[config.mk]
export PLATFORM = ihp-sg13g2
export DESIGN_NAME = cmp_scheduler
export DESIGN_NICKNAME = d
export VERILOG_FILES = /design/src/rtl/cmp_sched_pkg.sv /design/src/rtl/rr_arb2.sv /design/src/rtl/cmp_scheduler.sv
export SDC_FILE = /design/constraint.sdc
export NUM_CORES = 1
export LEC_CHECK = 0
export ABC_AREA = 1
export BUFFER_PORTS_ARGS = -buffer_cell sg13g2_buf_2
export CORE_MARGIN = 20
export CORE_UTILIZATION = 40
export DETAILED_ROUTE_END_ITERATION = 8
export GPL_TIMING_DRIVEN = 0
export PLACE_DENSITY = 0.67
export SLEW_MARGIN = 25
export SYNTH_ARGS = -nofsm -noshare
export SYNTH_HDL_FRONTEND = slang
export SYNTH_HIERARCHICAL = 1
export SYNTH_SLANG_ARGS = --single-unit
[constraint.sdc]
create_clock -name clock -period 1.3 [get_ports clock]
set_input_delay 0.195 -clock clock [delete_from_list [all_inputs] [get_ports clock]]
set_output_delay 0.195 -clock clock [all_outputs]
set_load 0.05 [all_outputs]
[src/rtl/cmp_sched_pkg.sv]
// rtl/cmp_sched_pkg.sv - shared constants and state type for the comparator scheduler
package cmp_sched_pkg;

  localparam int WIDTH_DEF = 32;
  localparam int OPW_DEF   = 3;

  localparam logic [2:0] CMP_EQ = 3'b000;
  localparam logic [2:0] CMP_GE = 3'b001;
  localparam logic [2:0] CMP_LE = 3'b010;
  localparam logic [2:0] CMP_GT = 3'b011;
  localparam logic [2:0] CMP_LT = 3'b100;
  localparam logic [2:0] CMP_NE = 3'b101;

  typedef enum logic [1:0] {
    IDLE = 2'd0,
    EXEC = 2'd1,
    RESP = 2'd2
  } state_e;

endpackage

[src/rtl/rr_arb2.sv]
// rtl/rr_arb2.sv - two-way round-robin pick; on a tie the requester that did not win last goes
module rr_arb2 (
  input  logic [1:0] req,
  input  logic       last,
  output logic [1:0] gnt,
  output logic       gnt_id
);

  always_comb begin
    gnt    = 2'b00;
    gnt_id = 1'b0;
    case (req)
      2'b01: begin gnt = 2'b01; gnt_id = 1'b0; end
      2'b10: begin gnt = 2'b10; gnt_id = 1'b1; end
      2'b11: begin
        gnt_id = ~last;
        gnt    = last ? 2'b01 : 2'b10;
      end
      default: begin gnt = 2'b00; gnt_id = 1'b0; end
    endcase
  end

endmodule

[src/rtl/cmp_scheduler.sv]
// rtl/cmp_scheduler.sv - shares one combinational comparator between two requesters
module cmp_scheduler
  import cmp_sched_pkg::*;
#(
  parameter int WIDTH = WIDTH_DEF,
  parameter int OPW   = OPW_DEF
) (
  input  logic             clock,
  input  logic             reset,
  input  logic             r0_valid,
  output logic             r0_ready,
  input  logic [WIDTH-1:0] r0_a,
  input  logic [WIDTH-1:0] r0_b,
  input  logic [OPW-1:0]   r0_op,
  output logic             r0_rsp_valid,
  output logic             r0_rsp_result,
  input  logic             r0_rsp_ready,
  input  logic             r1_valid,
  output logic             r1_ready,
  input  logic [WIDTH-1:0] r1_a,
  input  logic [WIDTH-1:0] r1_b,
  input  logic [OPW-1:0]   r1_op,
  output logic             r1_rsp_valid,
  output logic             r1_rsp_result,
  input  logic             r1_rsp_ready,
  output logic [WIDTH-1:0] cmp_a,
  output logic [WIDTH-1:0] cmp_b,
  output logic [OPW-1:0]   cmp_op,
  input  logic             cmp_result,
  output logic             busy,
  output logic             last_grant
);

  state_e           state_q, state_d;
  logic [WIDTH-1:0] a_q, a_d, b_q, b_d;
  logic [OPW-1:0]   op_q, op_d;
  logic             res_q, res_d;
  logic             owner_q, owner_d;
  logic             last_q, last_d;
  logic [1:0]       gnt;
  logic             gnt_id;
  logic             owner_rsp_ready;

  rr_arb2 u_arb (
    .req    ({r1_valid, r0_valid}),
    .last   (last_q),
    .gnt    (gnt),
    .gnt_id (gnt_id)
  );

  assign owner_rsp_ready = owner_q ? r1_rsp_ready : r0_rsp_ready;

  always_comb begin
    state_d = state_q;
    a_d     = a_q;
    b_d     = b_q;
    op_d    = op_q;
    res_d   = res_q;
    owner_d = owner_q;
    last_d  = last_q;
    case (state_q)
      IDLE: begin
        if (gnt != 2'b00) begin
          state_d = EXEC;
          owner_d = gnt_id;
          last_d  = gnt_id;
          a_d     = gnt_id ? r1_a  : r0_a;
          b_d     = gnt_id ? r1_b  : r0_b;
          op_d    = gnt_id ? r1_op : r0_op;
        end
      end
      EXEC: begin
        res_d   = cmp_result;
        state_d = RESP;
      end
      RESP: begin
        if (owner_rsp_ready) state_d = IDLE;
      end
      default: state_d = IDLE;
    endcase
  end

  // last_grant resets to 1 so requester 0 takes the first tie.
  always_ff @(posedge clock or negedge reset) begin
    if (!reset) begin
      state_q <= IDLE;
      a_q     <= '0;
      b_q     <= '0;
      op_q    <= '0;
      res_q   <= 1'b0;
      owner_q <= 1'b0;
      last_q  <= 1'b1;
    end else begin
      state_q <= state_d;
      a_q     <= a_d;
      b_q     <= b_d;
      op_q    <= op_d;
      res_q   <= res_d;
      owner_q <= owner_d;
      last_q  <= last_d;
    end
  end

  assign r0_ready      = (state_q == IDLE) && gnt[0];
  assign r1_ready      = (state_q == IDLE) && gnt[1];
  assign r0_rsp_valid  = (state_q == RESP) && !owner_q;
  assign r1_rsp_valid  = (state_q == RESP) &&  owner_q;
  assign r0_rsp_result = r0_rsp_valid & res_q;
  assign r1_rsp_result = r1_rsp_valid & res_q;
  assign cmp_a         = a_q;
  assign cmp_b         = b_q;
  assign cmp_op        = op_q;
  assign busy          = (state_q != IDLE);
  assign last_grant    = last_q;

endmodule

==> summary.txt, run 1 <==
Yosys
  – Synthesized area per cell: 13.2 µm²
  – Area share of the largest cell type after synthesis: 0.498
  – Synth top area cells: dfrbpq_1 50%, nand2_1 28%, o21ai_1 8.7%, inv_1 5.5%, buf_4 1.6%
  – Yosys reg bits: 72
  – Synthesized cell area: 7080 µm²
  – Commonest cells post-synth: 274 x nand2_1, 72 x dfrbpq_1, 71 x inv_1
  – Post-synthesis cell type count: 19
  – Synth area leader: dfrbpq_1
  – Count leader, synth: nand2_1
  – Post-Syn Nets: 676
  – Syn. warnings: 4
  – Top FF cell, synth: dfrbpq_1
  – Seq/Total Area, Yosys: 0.498
  – Mapped Cells: 535

Pwr
  – Static leakage: 501 nW
  – Sequential Power Share: 0.425
  – Switching Share: 0.373
  – Worst vdd ir: 0.0270 V
  – Clk pwr share: 0.138
  – Total power: 11.3 mW
  – Power Internal: 7.07 mW
  – P_sw: 4.20 mW
  – Pwr dens: 1130 nW/µm²
  – Gate power share: 0.437

Worst hold path
  – Hold path cells: 2
  – Hold Path End: res_q
  – Hold path start: cmp_result
  – HP Class: input pin to flop

Timing
  – Achievable Freq: 0.819 GHz
  – Hold slack: 67.2 ps
  – Crit path time final: 1220 ps
  – Period utilization: 0.940
  – Final setup vio count: 0
  – Max-fanout violation count: 1
  – Relative slew slack: 0.898
  – Final Hold Fails: 0
  – Worst-margin pin slew: 256 ps
  – RSZ-0062 raised after global routing: no
  – Setup Skew: 3.43 ps
  – Count of pins over their slew limit: 0

Clock tree
  – CTS sink count: 72
  – Root buffer cell: buf_4
  – # hold bufs at CTS: 0
  – CTS H-tree depth: 4
  – Clock Latency Late Sink: 330 ps
  – CTS tree: done
  – TritonCTS Buffers: 17
  – Clock buffer depth: 2
  – Clock-pin slew on the worst setup and hold paths: 30 ps

Worst setup path
  – Crit-path leading delay family: buffers and inverters
  – Reg2reg start: last_grant
  – Reg2reg path depth: 11
  – Crit Path Category: flop to primary output
  – Startpoint types: flop
  – Req. time, crit path: 1110 ps
  – End of the worst register-to-register path: cmp_a[13]
  – Buf+Inv Stages, Crit Path: 3
  – Max stage delay on crit path: 190 ps
  – Cell Chain, Critical Path: inv_2 > a21oi_2 > buf_1 > nor2b_1 > buf_2
  – CP max stage cell: dfrbpq_1
  – Arr. time, crit path: 1030 ps
  – WP depth: 5
  – Worst Setup End Kind: primary output
  – Crit path max fanout: 3
  – Reg-to-reg slack, setup: 100 ps

Global routing
  – Initial antenna violation count: 0
  – Vias in the first global route: 4249
  – First-pass GRT wire length: 30100 µm
  – Gr usage total: 0.0894
  – Total global routing overflow: 0
  – Pin count of the biggest net entering global routing: 17

Status
  – Failing checks: fanout limit
  – Status: finished with violations

Route
  – Iter 0 DRT Violations: 160
  – Final antenna-violating net count: 0
  – Vias per Instance: 4.90
  – Final wirelength: 19900 µm
  – Via count: 4014
  – Top Metal Used: Metal4
  – Metal3 Wirelength: 8160 µm
  – Pre-antenna DRT Iters: 4
  – Metal4 wire length: 402 µm
  – Metal2 Routed Length: 11300 µm
  – DR DRC count: 0
  – Routed wire per std cell: 24.3 µm

Final layout
  – Antenna diodes: 0
  – Share of layout cells above drive strength 1: 0.349
  – Finished Cell Area: 9990 µm²
  – Register area: 3530 µm²
  – Area of the multi-input gates: 2770 µm²
  – Nets: 954
  – End-of-flow core utilization: 0.587
  – Fill count: 995
  – Layout area overhead: 41.1%
  – Layout Cells excl Fill: 819

Floorplan
  – Boundary pin count: 216
  – Die area: 29900 µm²
  – Num tapcells: 0
  – Initial Utilization: 0.416
  – Die extent in x: 173 µm
  – Total core area: 17000 µm²
  – Num rows: 34
  – Chip height: 173 µm

Place
  – DP Area: 9330 µm²
  – Final Wtd Congestion: 0.582
  – PortBufs: 215
  – Placed cell count: 791
  – Post-DP HPWL: 16800 µm

Job
  – Max-cap violations: 0
-- state kept, by name, indices dropped and copies added, names as in the netlist --
register,cells
res_q,1
state_q,2
cmp_a,32
last_grant,1
owner_q,1
cmp_b,32
cmp_op,3
-- metrics by stage --
stage	setup slack (ps)	setup TNS [ps]
after floorplan	131	0
after global placement	-48.0	-2120
after detailed placement	-419	-16040
after CTS	6.21	0
after global routing	1.33	0
final	78.5	0
-- routing by layer --
layer | up-vias | GRT usage
Metal5 | - | 0
Metal3 | 43 | 0.132
Metal1 | 2221 | -
Metal2 | 1750 | 0.238
Metal4 | 0 | 0
-- layout make-up --
cell class	count	area share
plain buffers	31	0.0394
multi-input cells	357	0.278
clock buffers	17	0.0392
repair buffers	259	0.244
flip-flops and latches	72	0.353
clock inverters	8	0.00436
inverters	75	0.0425
-- worst max-delay path by stage --
stage / from / to / slack [ps]
floorplan: last_grant / cmp_a[10] / 130
global placement: reset / cmp_b[9] / -50
detailed placement: r1_valid / cmp_a[0] / -420
CTS: last_grant / cmp_a[10] / 6
global route: last_grant / cmp_a[25] / 1
finish: last_grant / r1_ready / 80
-- power by group through the flow --
stage	registers (mW)	clock network, mW	logic, mW
2_1_floorplan	6.28	0	1.63
3_3_place_gp	4.78	0	4.57
3_5_place_dp	4.81	0	4.77
4_1_cts	4.79	1.59	4.86
5_1_grt	4.87	1.66	5.33
6_report	4.78	1.56	4.92
-- layout by cell type, fill, tap and decap left out --
master / instances
nand2_1: 274
buf_2: 231
inv_1: 78
dfrbpq_1: 72
o21ai_1: 68
buf_1: 31
buf_8: 27
buf_4: 18
inv_2: 3
and2_1: 3
nor2_2: 2
nor2b_1: 2
inv_4: 2
nand2b_1: 2
nand3_1: 2
a21oi_2: 2
nor3_2: 1
mux2_1: 1
-- timing repair --
item	4_1_cts	5_1_grt
pin swaps	1	1
resized for setup	21	24
setup buffers	3	0
gates cloned	0	0
setup endpoints to repair	65	62
-- kinds of logic after synthesis --
group	share of synthesized area
multiplexers	0.00256
AND/OR/NAND/NOR	0.296
flip-flops	0.498
buffers and inverters	0.111
AO/OA/AOI/OAI	0.0913
No activity file was read; power rests on OpenSTA's default activity.
==> run 2: changes to the inputs <==
--- a/config.mk
+++ b/config.mk
@@ -7,11 +7,13 @@
 export LEC_CHECK = 0
 export ABC_AREA = 1
 export BUFFER_PORTS_ARGS = -buffer_cell sg13g2_buf_2
+export CAP_MARGIN = 5
 export CORE_MARGIN = 20
 export CORE_UTILIZATION = 40
 export DETAILED_ROUTE_END_ITERATION = 8
 export GPL_TIMING_DRIVEN = 0
-export PLACE_DENSITY = 0.67
+export PLACE_DENSITY = 0.7
+export REMOVE_ABC_BUFFERS = 1
 export SLEW_MARGIN = 25
 export SYNTH_ARGS = -nofsm -noshare
 export SYNTH_HDL_FRONTEND = slang
==> constraint.sdc (replaced) <==
create_clock -name clock -period 1.1 [get_ports clock]
set_input_delay 0.165 -clock clock [delete_from_list [all_inputs] [get_ports clock]]
set_output_delay 0.165 -clock clock [all_outputs]
set_load 0.05 [all_outputs]
==> summary.txt, run 2 (same netlist as run 1, synthesis figures left out) <==
Worst setup path
  – Max stage delay on crit path: 180 ps
  – Buf+Inv Stages, Crit Path: 10
  – CP most frequent cell: buf_16
  – Crit Path Category: flop to flop
  – Startpoint types: flop
  – Arr. time, crit path: 1510 ps
  – Reg2reg start: last_grant
  – Cell Chain, Critical Path: inv_2 > a21oi_2 > buf_8 > buf_16 > buf_16 > o21ai_1 > buf_2 > buf_8 > buf_16 > inv_16 > buf_16 > buf_16 > nand2_2 > nand2_2
  – Req. time, crit path: 1310 ps
  – Crit path max fanout: 8
  – CP startpoint: last_grant
  – Crit-path leading delay family: buffers and inverters
  – CP max stage cell: dfrbpq_1
  – Worst Setup End Kind: flop

Floorplan
  – Chip height: 173 µm
  – Die extent in x: 173 µm
  – Boundary pin count: 216
  – Initial Utilization: 0.416
  – Total core area: 17000 µm²
  – Die area: 29900 µm²
  – Num tapcells: 0
  – Num rows: 34

Global routing
  – Initial antenna violation count: 0
  – Total global routing overflow: 0
  – Pin count of the biggest net entering global routing: 17
  – First-pass GRT wire length: 29100 µm
  – Gr usage total: 0.0858
  – Vias in the first global route: 4271

Final layout
  – Commonest cells after routing, fill and taps aside: 223 x buf_2, 190 x nand2_1, 84 x nand2_2, 77 x inv_1, 70 x dfrbpq_1
  – Layout Cells excl Fill: 834
  – Antenna diodes: 0
  – Share of layout cells above drive strength 1: 0.448
  – Commonest non-fill, non-tap cell in the layout: buf_2
  – End-of-flow core utilization: 0.644
  – Layout area overhead: 55.0%
  – Nets: 969
  – Finished Cell Area: 11000 µm²

Timing
  – Count of pins over their slew limit: 0
  – RSZ-0062 raised after global routing: yes
  – Achievable Freq: 0.775 GHz
  – Final Hold Fails: 0
  – Max-fanout violation count: 1
  – Period utilization: 1.17
  – Relative slew slack: 0.908
  – Worst-margin pin slew: 231 ps
  – Setup Skew: 5.23 ps
  – Final setup vio count: 73
  – Crit path time final: 1290 ps
  – Final setup margin: -190 ps

Route
  – Vias per Instance: 4.90
  – Final antenna-violating net count: 0
  – Metal3 Wirelength: 8470 µm
  – Metal2 Routed Length: 10700 µm
  – DR DRC count: 0
  – Final wirelength: 19400 µm
  – Iter 0 DRT Violations: 147
  – Routed wire per std cell: 23.2 µm
  – Pre-antenna DRT Iters: 5
  – Metal4 wire length: 207 µm
  – Via count: 4086

Pwr
  – Pwr dens: 1350 nW/µm²
  – Static leakage: 473 nW
  – Worst vdd ir: 0.0315 V

Place
  – Placed cell count: 782
  – Post-DP HPWL: 15500 µm
  – Worst slack at placement: -1270 ps
  – DP Area: 9120 µm²
  – Final Wtd Congestion: 0.591
  – PortBufs: 215

Clock tree
  – TritonCTS Buffers: 17
  – Clock-pin slew on the worst setup and hold paths: 30 ps
  – Root buffer cell: buf_4
  – Clock buffer depth: 2
  – CTS H-tree depth: 4
  – CTS sink count: 72
  – # hold bufs at CTS: 0
  – CTS tree: done
  – Clock Latency Late Sink: 330 ps

Worst hold path
  – HP Class: input pin to flop
  – Hold path start: cmp_result

Job
  – Max-cap violations: 0

Status
  – Status: finished with violations
  – Failing checks: fanout limit, setup timing
## run 2: changes by cell type in the layout (fill, tap and decap cells not counted), sizes merged
cell  change
buf      +15
## run 2: final timing paths
path	slack (ps)	to	cells past startpoint
hold reg to reg	290	cmp_a[9]	2
setup / recovery	-190	cmp_a[3]	14
min in group asynchronous	140	cmp_b[9]	2
max in group asynchronous	230	cmp_b[7]	5
hold / removal	40	res_q	2
setup reg to reg	-190	cmp_a[3]	14
## run 2: layer usage
layer   track usage  vias to the layer above  share of wire
Metal3        0.138                       45           0.44
Metal1            -                     2253              -
Metal4            0                        0          0.011
Metal2        0.214                     1788           0.55
Metal5            0                        -              0
## run 2: layout make-up
type	instances	area [µm²]
flip-flops and latches	72	3530
inverters	75	454
clock inverters	8	43.5
multi-input cells	357	3080
clock buffers	17	392
fillers	892	6060
repair buffers	305	3470
## run 2: where the power goes
part / internal [mW] / switching (mW)
clock: 1.12 / 0.729
sequential: 5.26 / 0.412
combinational: 2.99 / 4.26
total: 9.37 / 5.40
## run 2: through the flow
step / hold WS (ps) / total power, mW / TNS, ps
after floorplan: 262 / 9.19 / -228230
after global placement: 283 / 10.5 / -354450
after detailed placement: 284 / 11.0 / -80100
after CTS: 24.9 / 14.3 / -9060
after global routing: 20.5 / 15.5 / -16850
final: 40.0 / 14.8 / -12240
## run 2: timing repair
item / in CTS / in global routing
pin swaps: 2 / 3
resized for setup: 149 / 61
endpoints found under the setup margin: 76 / 76
setup buffers: 19 / 11
==> run 3: changes to the inputs <==
--- a/config.mk
+++ b/config.mk
@@ -12,10 +12,9 @@
 export CORE_UTILIZATION = 40
 export DETAILED_ROUTE_END_ITERATION = 8
 export GPL_TIMING_DRIVEN = 0
-export PLACE_DENSITY = 0.7
+export PLACE_DENSITY = 0.71
 export REMOVE_ABC_BUFFERS = 1
 export SLEW_MARGIN = 25
 export SYNTH_ARGS = -nofsm -noshare
 export SYNTH_HDL_FRONTEND = slang
-export SYNTH_HIERARCHICAL = 1
 export SYNTH_SLANG_ARGS = --single-unit
==> summary.txt, run 3 <==
Timing
  – Relative slew slack: 0.898
  – Worst-margin pin slew: 255 ps
  – Achievable Freq: 0.769 GHz
  – Crit path time final: 1300 ps
  – Count of pins over their slew limit: 0
  – Final setup margin: -200 ps
  – Period utilization: 1.18
  – Final Hold Fails: 0
  – RSZ-0062 raised after global routing: yes
  – Max-fanout violation count: 1
  – Setup Skew: 3.95 ps
  – Final setup vio count: 72

Route
  – Final antenna-violating net count: 0
  – Final wirelength: 21700 µm
  – Routed wire per std cell: 28.2 µm
  – Pre-antenna DRT Iters: 4
  – Iter 0 DRT Violations: 234
  – Metal4 wire length: 770 µm
  – Vias per Instance: 5.62
  – DR DRC count: 0
  – Via count: 4320
  – Metal2 Routed Length: 12000 µm
  – Metal3 Wirelength: 8910 µm

Place
  – Worst slack at placement: -899 ps
  – PortBufs: 215
  – Final Wtd Congestion: 0.592
  – Post-DP HPWL: 16800 µm

Yosys
  – Syn. warnings: 1
  – Synthesized cell area: 6620 µm²
  – Area share of the largest cell type after synthesis: 0.533
  – Count leader, synth: nand3_1
  – Post-synthesis cell type count: 16
  – Seq/Total Area, Yosys: 0.533
  – Mapped Cells: 454
  – Commonest cells post-synth: 185 x nand3_1, 105 x nand2_1, 72 x dfrbpq_1
  – Yosys reg bits: 72
  – Synth area leader: dfrbpq_1
  – Top FF cell, synth: dfrbpq_1
  – Synth top area cells: dfrbpq_1 53%, nand3_1 25%, nand2_1 12%, inv_1 3.5%, buf_1 2.5%
  – Synthesized area per cell: 14.6 µm²

Clock tree
  – Root buffer cell: buf_4
  – CTS sink count: 72
  – CTS H-tree depth: 4
  – # hold bufs at CTS: 0
  – Clock buffer depth: 2
  – TritonCTS Buffers: 17
  – Clock-pin slew on the worst setup and hold paths: 30 ps
  – CTS tree: done
  – Clock Latency Late Sink: 330 ps

Floorplan
  – Die extent in x: 169 µm
  – Chip height: 169 µm
  – Num rows: 33
  – Boundary pin count: 216
  – Die area: 28400 µm²
  – Initial Utilization: 0.414
  – Total core area: 16000 µm²
  – Num tapcells: 0

Status
  – Failing checks: fanout limit, setup timing
  – Status: finished with violations

Global routing
  – Vias in the first global route: 4295
  – Total global routing overflow: 0
  – Gr usage total: 0.0985
  – First-pass GRT wire length: 30800 µm
  – Pin count of the biggest net entering global routing: 17
  – Initial antenna violation count: 0

Job
  – Max-cap violations: 0

Final layout
  – Register area: 3530 µm²
  – Fill count: 792
  – Commonest cells after routing, fill and taps aside: 223 x buf_2, 185 x nand3_1, 70 x dfrbpq_1, 62 x nand2_1, 57 x buf_1
  – End-of-flow core utilization: 0.676
  – Area of the multi-input gates: 2770 µm²
  – Layout area overhead: 63.3%
  – Antenna diodes: 0
  – Nets: 904
  – Commonest non-fill, non-tap cell in the layout: buf_2
  – Share of layout cells above drive strength 1: 0.443

Pwr
  – Pwr dens: 1470 nW/µm²
  – Worst vdd ir: 0.0182 V
  – Static leakage: 424 nW

Worst setup path
  – Arr. time, crit path: 1140 ps
  – Req. time, crit path: 940 ps
  – Crit Path Category: flop to primary output
  – Worst Setup End Kind: primary output
  – Crit path max fanout: 3
  – Startpoint types: flop

Worst hold path
  – HP Class: input pin to flop
[run 3: changes by cell type after synthesis, sizes merged, moves of 2 or more]
cell / delta
nand3: +183
nand2: -168
o21ai: -66
inv: -32
buf: +3
nor2b: -2
[run 3: through the flow]
stage | instances | area, µm² | hold WS, ps | total power, mW | TNS [ps]
2_1_floorplan | 420 | 6350 | 262 | 9.36 | -139000
3_3_place_gp | 635 | 8300 | 282 | 10.8 | -184880
3_5_place_dp | 704 | 8800 | 287 | 11.5 | -49260
4_1_cts | 753 | 9980 | 7.76 | 14.6 | -7550
5_1_grt | 769 | 10800 | 2.11 | 16.6 | -13370
6_report | 769 | 10800 | 29.0 | 15.9 | -9060
[run 3: logic make-up (layout without fill, tap and decap cells)]
| group | count (synthesis) | in the layout | share of synthesized area |
|---|---|---|---|
| compound gates | 4 | 4 | 0.00548 |
| buf+inv | 77 | 392 | 0.0759 |
| flops | 72 | 72 | 0.533 |
| mux | 1 | 1 | 0.00274 |
| simple gates | 300 | 300 | 0.383 |
[run 3: what timing repair did]
action | in CTS | in global routing
setup buffers | 27 | 21
endpoints found under the setup margin | 77 | 75
gates cloned | 0 | 0
pin swaps | 20 | 56
resized for setup | 98 | 92
[run 3: final cells by class]
type,count,share of cell area
timing repair buffer,324,0.352
multi-input combinational,305,0.256
sequential,72,0.327
clock inverter,8,0.00403
inverter,43,0.0247
clock buffer,17,0.0363
[run 3: final timing paths]
check	startpoint	end	slack (ps)	depth (start not counted)
worst max-delay path	state_q[1]	r0_ready	-200	8
worst min-delay path	r1_a[24]	cmp_a[24]	30	3
worst max register to register	state_q[1]	cmp_a[26]	-190	13
worst min register to register	cmp_a[12]	cmp_a[12]	290	2
max in group asynchronous	reset	cmp_a[1]	380	4
min in group asynchronous	reset	cmp_a[6]	360	3
[run 3: power by group]
group | internal (mW) | switching (mW) | total [mW]
registers | 5.32 | 0.474 | 5.80
logic | 3.60 | 4.65 | 8.24
clock network | 1.12 | 0.731 | 1.85
[run 3: worst max-delay path, cell delays in order, from the launching register on]
cell      delay (ps)
dfrbpq_2         190
nor2_2           130
buf_8            110
buf_16            70
buf_16            60
buf_16            60
nand2_2           60
inv_2             40
buf_8             90
[run 3: per-layer routing]
| metal | vias to the layer above | share of wire | track usage |
|---|---|---|---|
| Metal1 | 2188 | - | - |
| Metal2 | 2016 | 0.55 | 0.261 |
| Metal3 | 116 | 0.41 | 0.145 |
| Metal4 | 0 | 0.035 | 0.00289 |
| Metal5 | - | 0 | 0 |
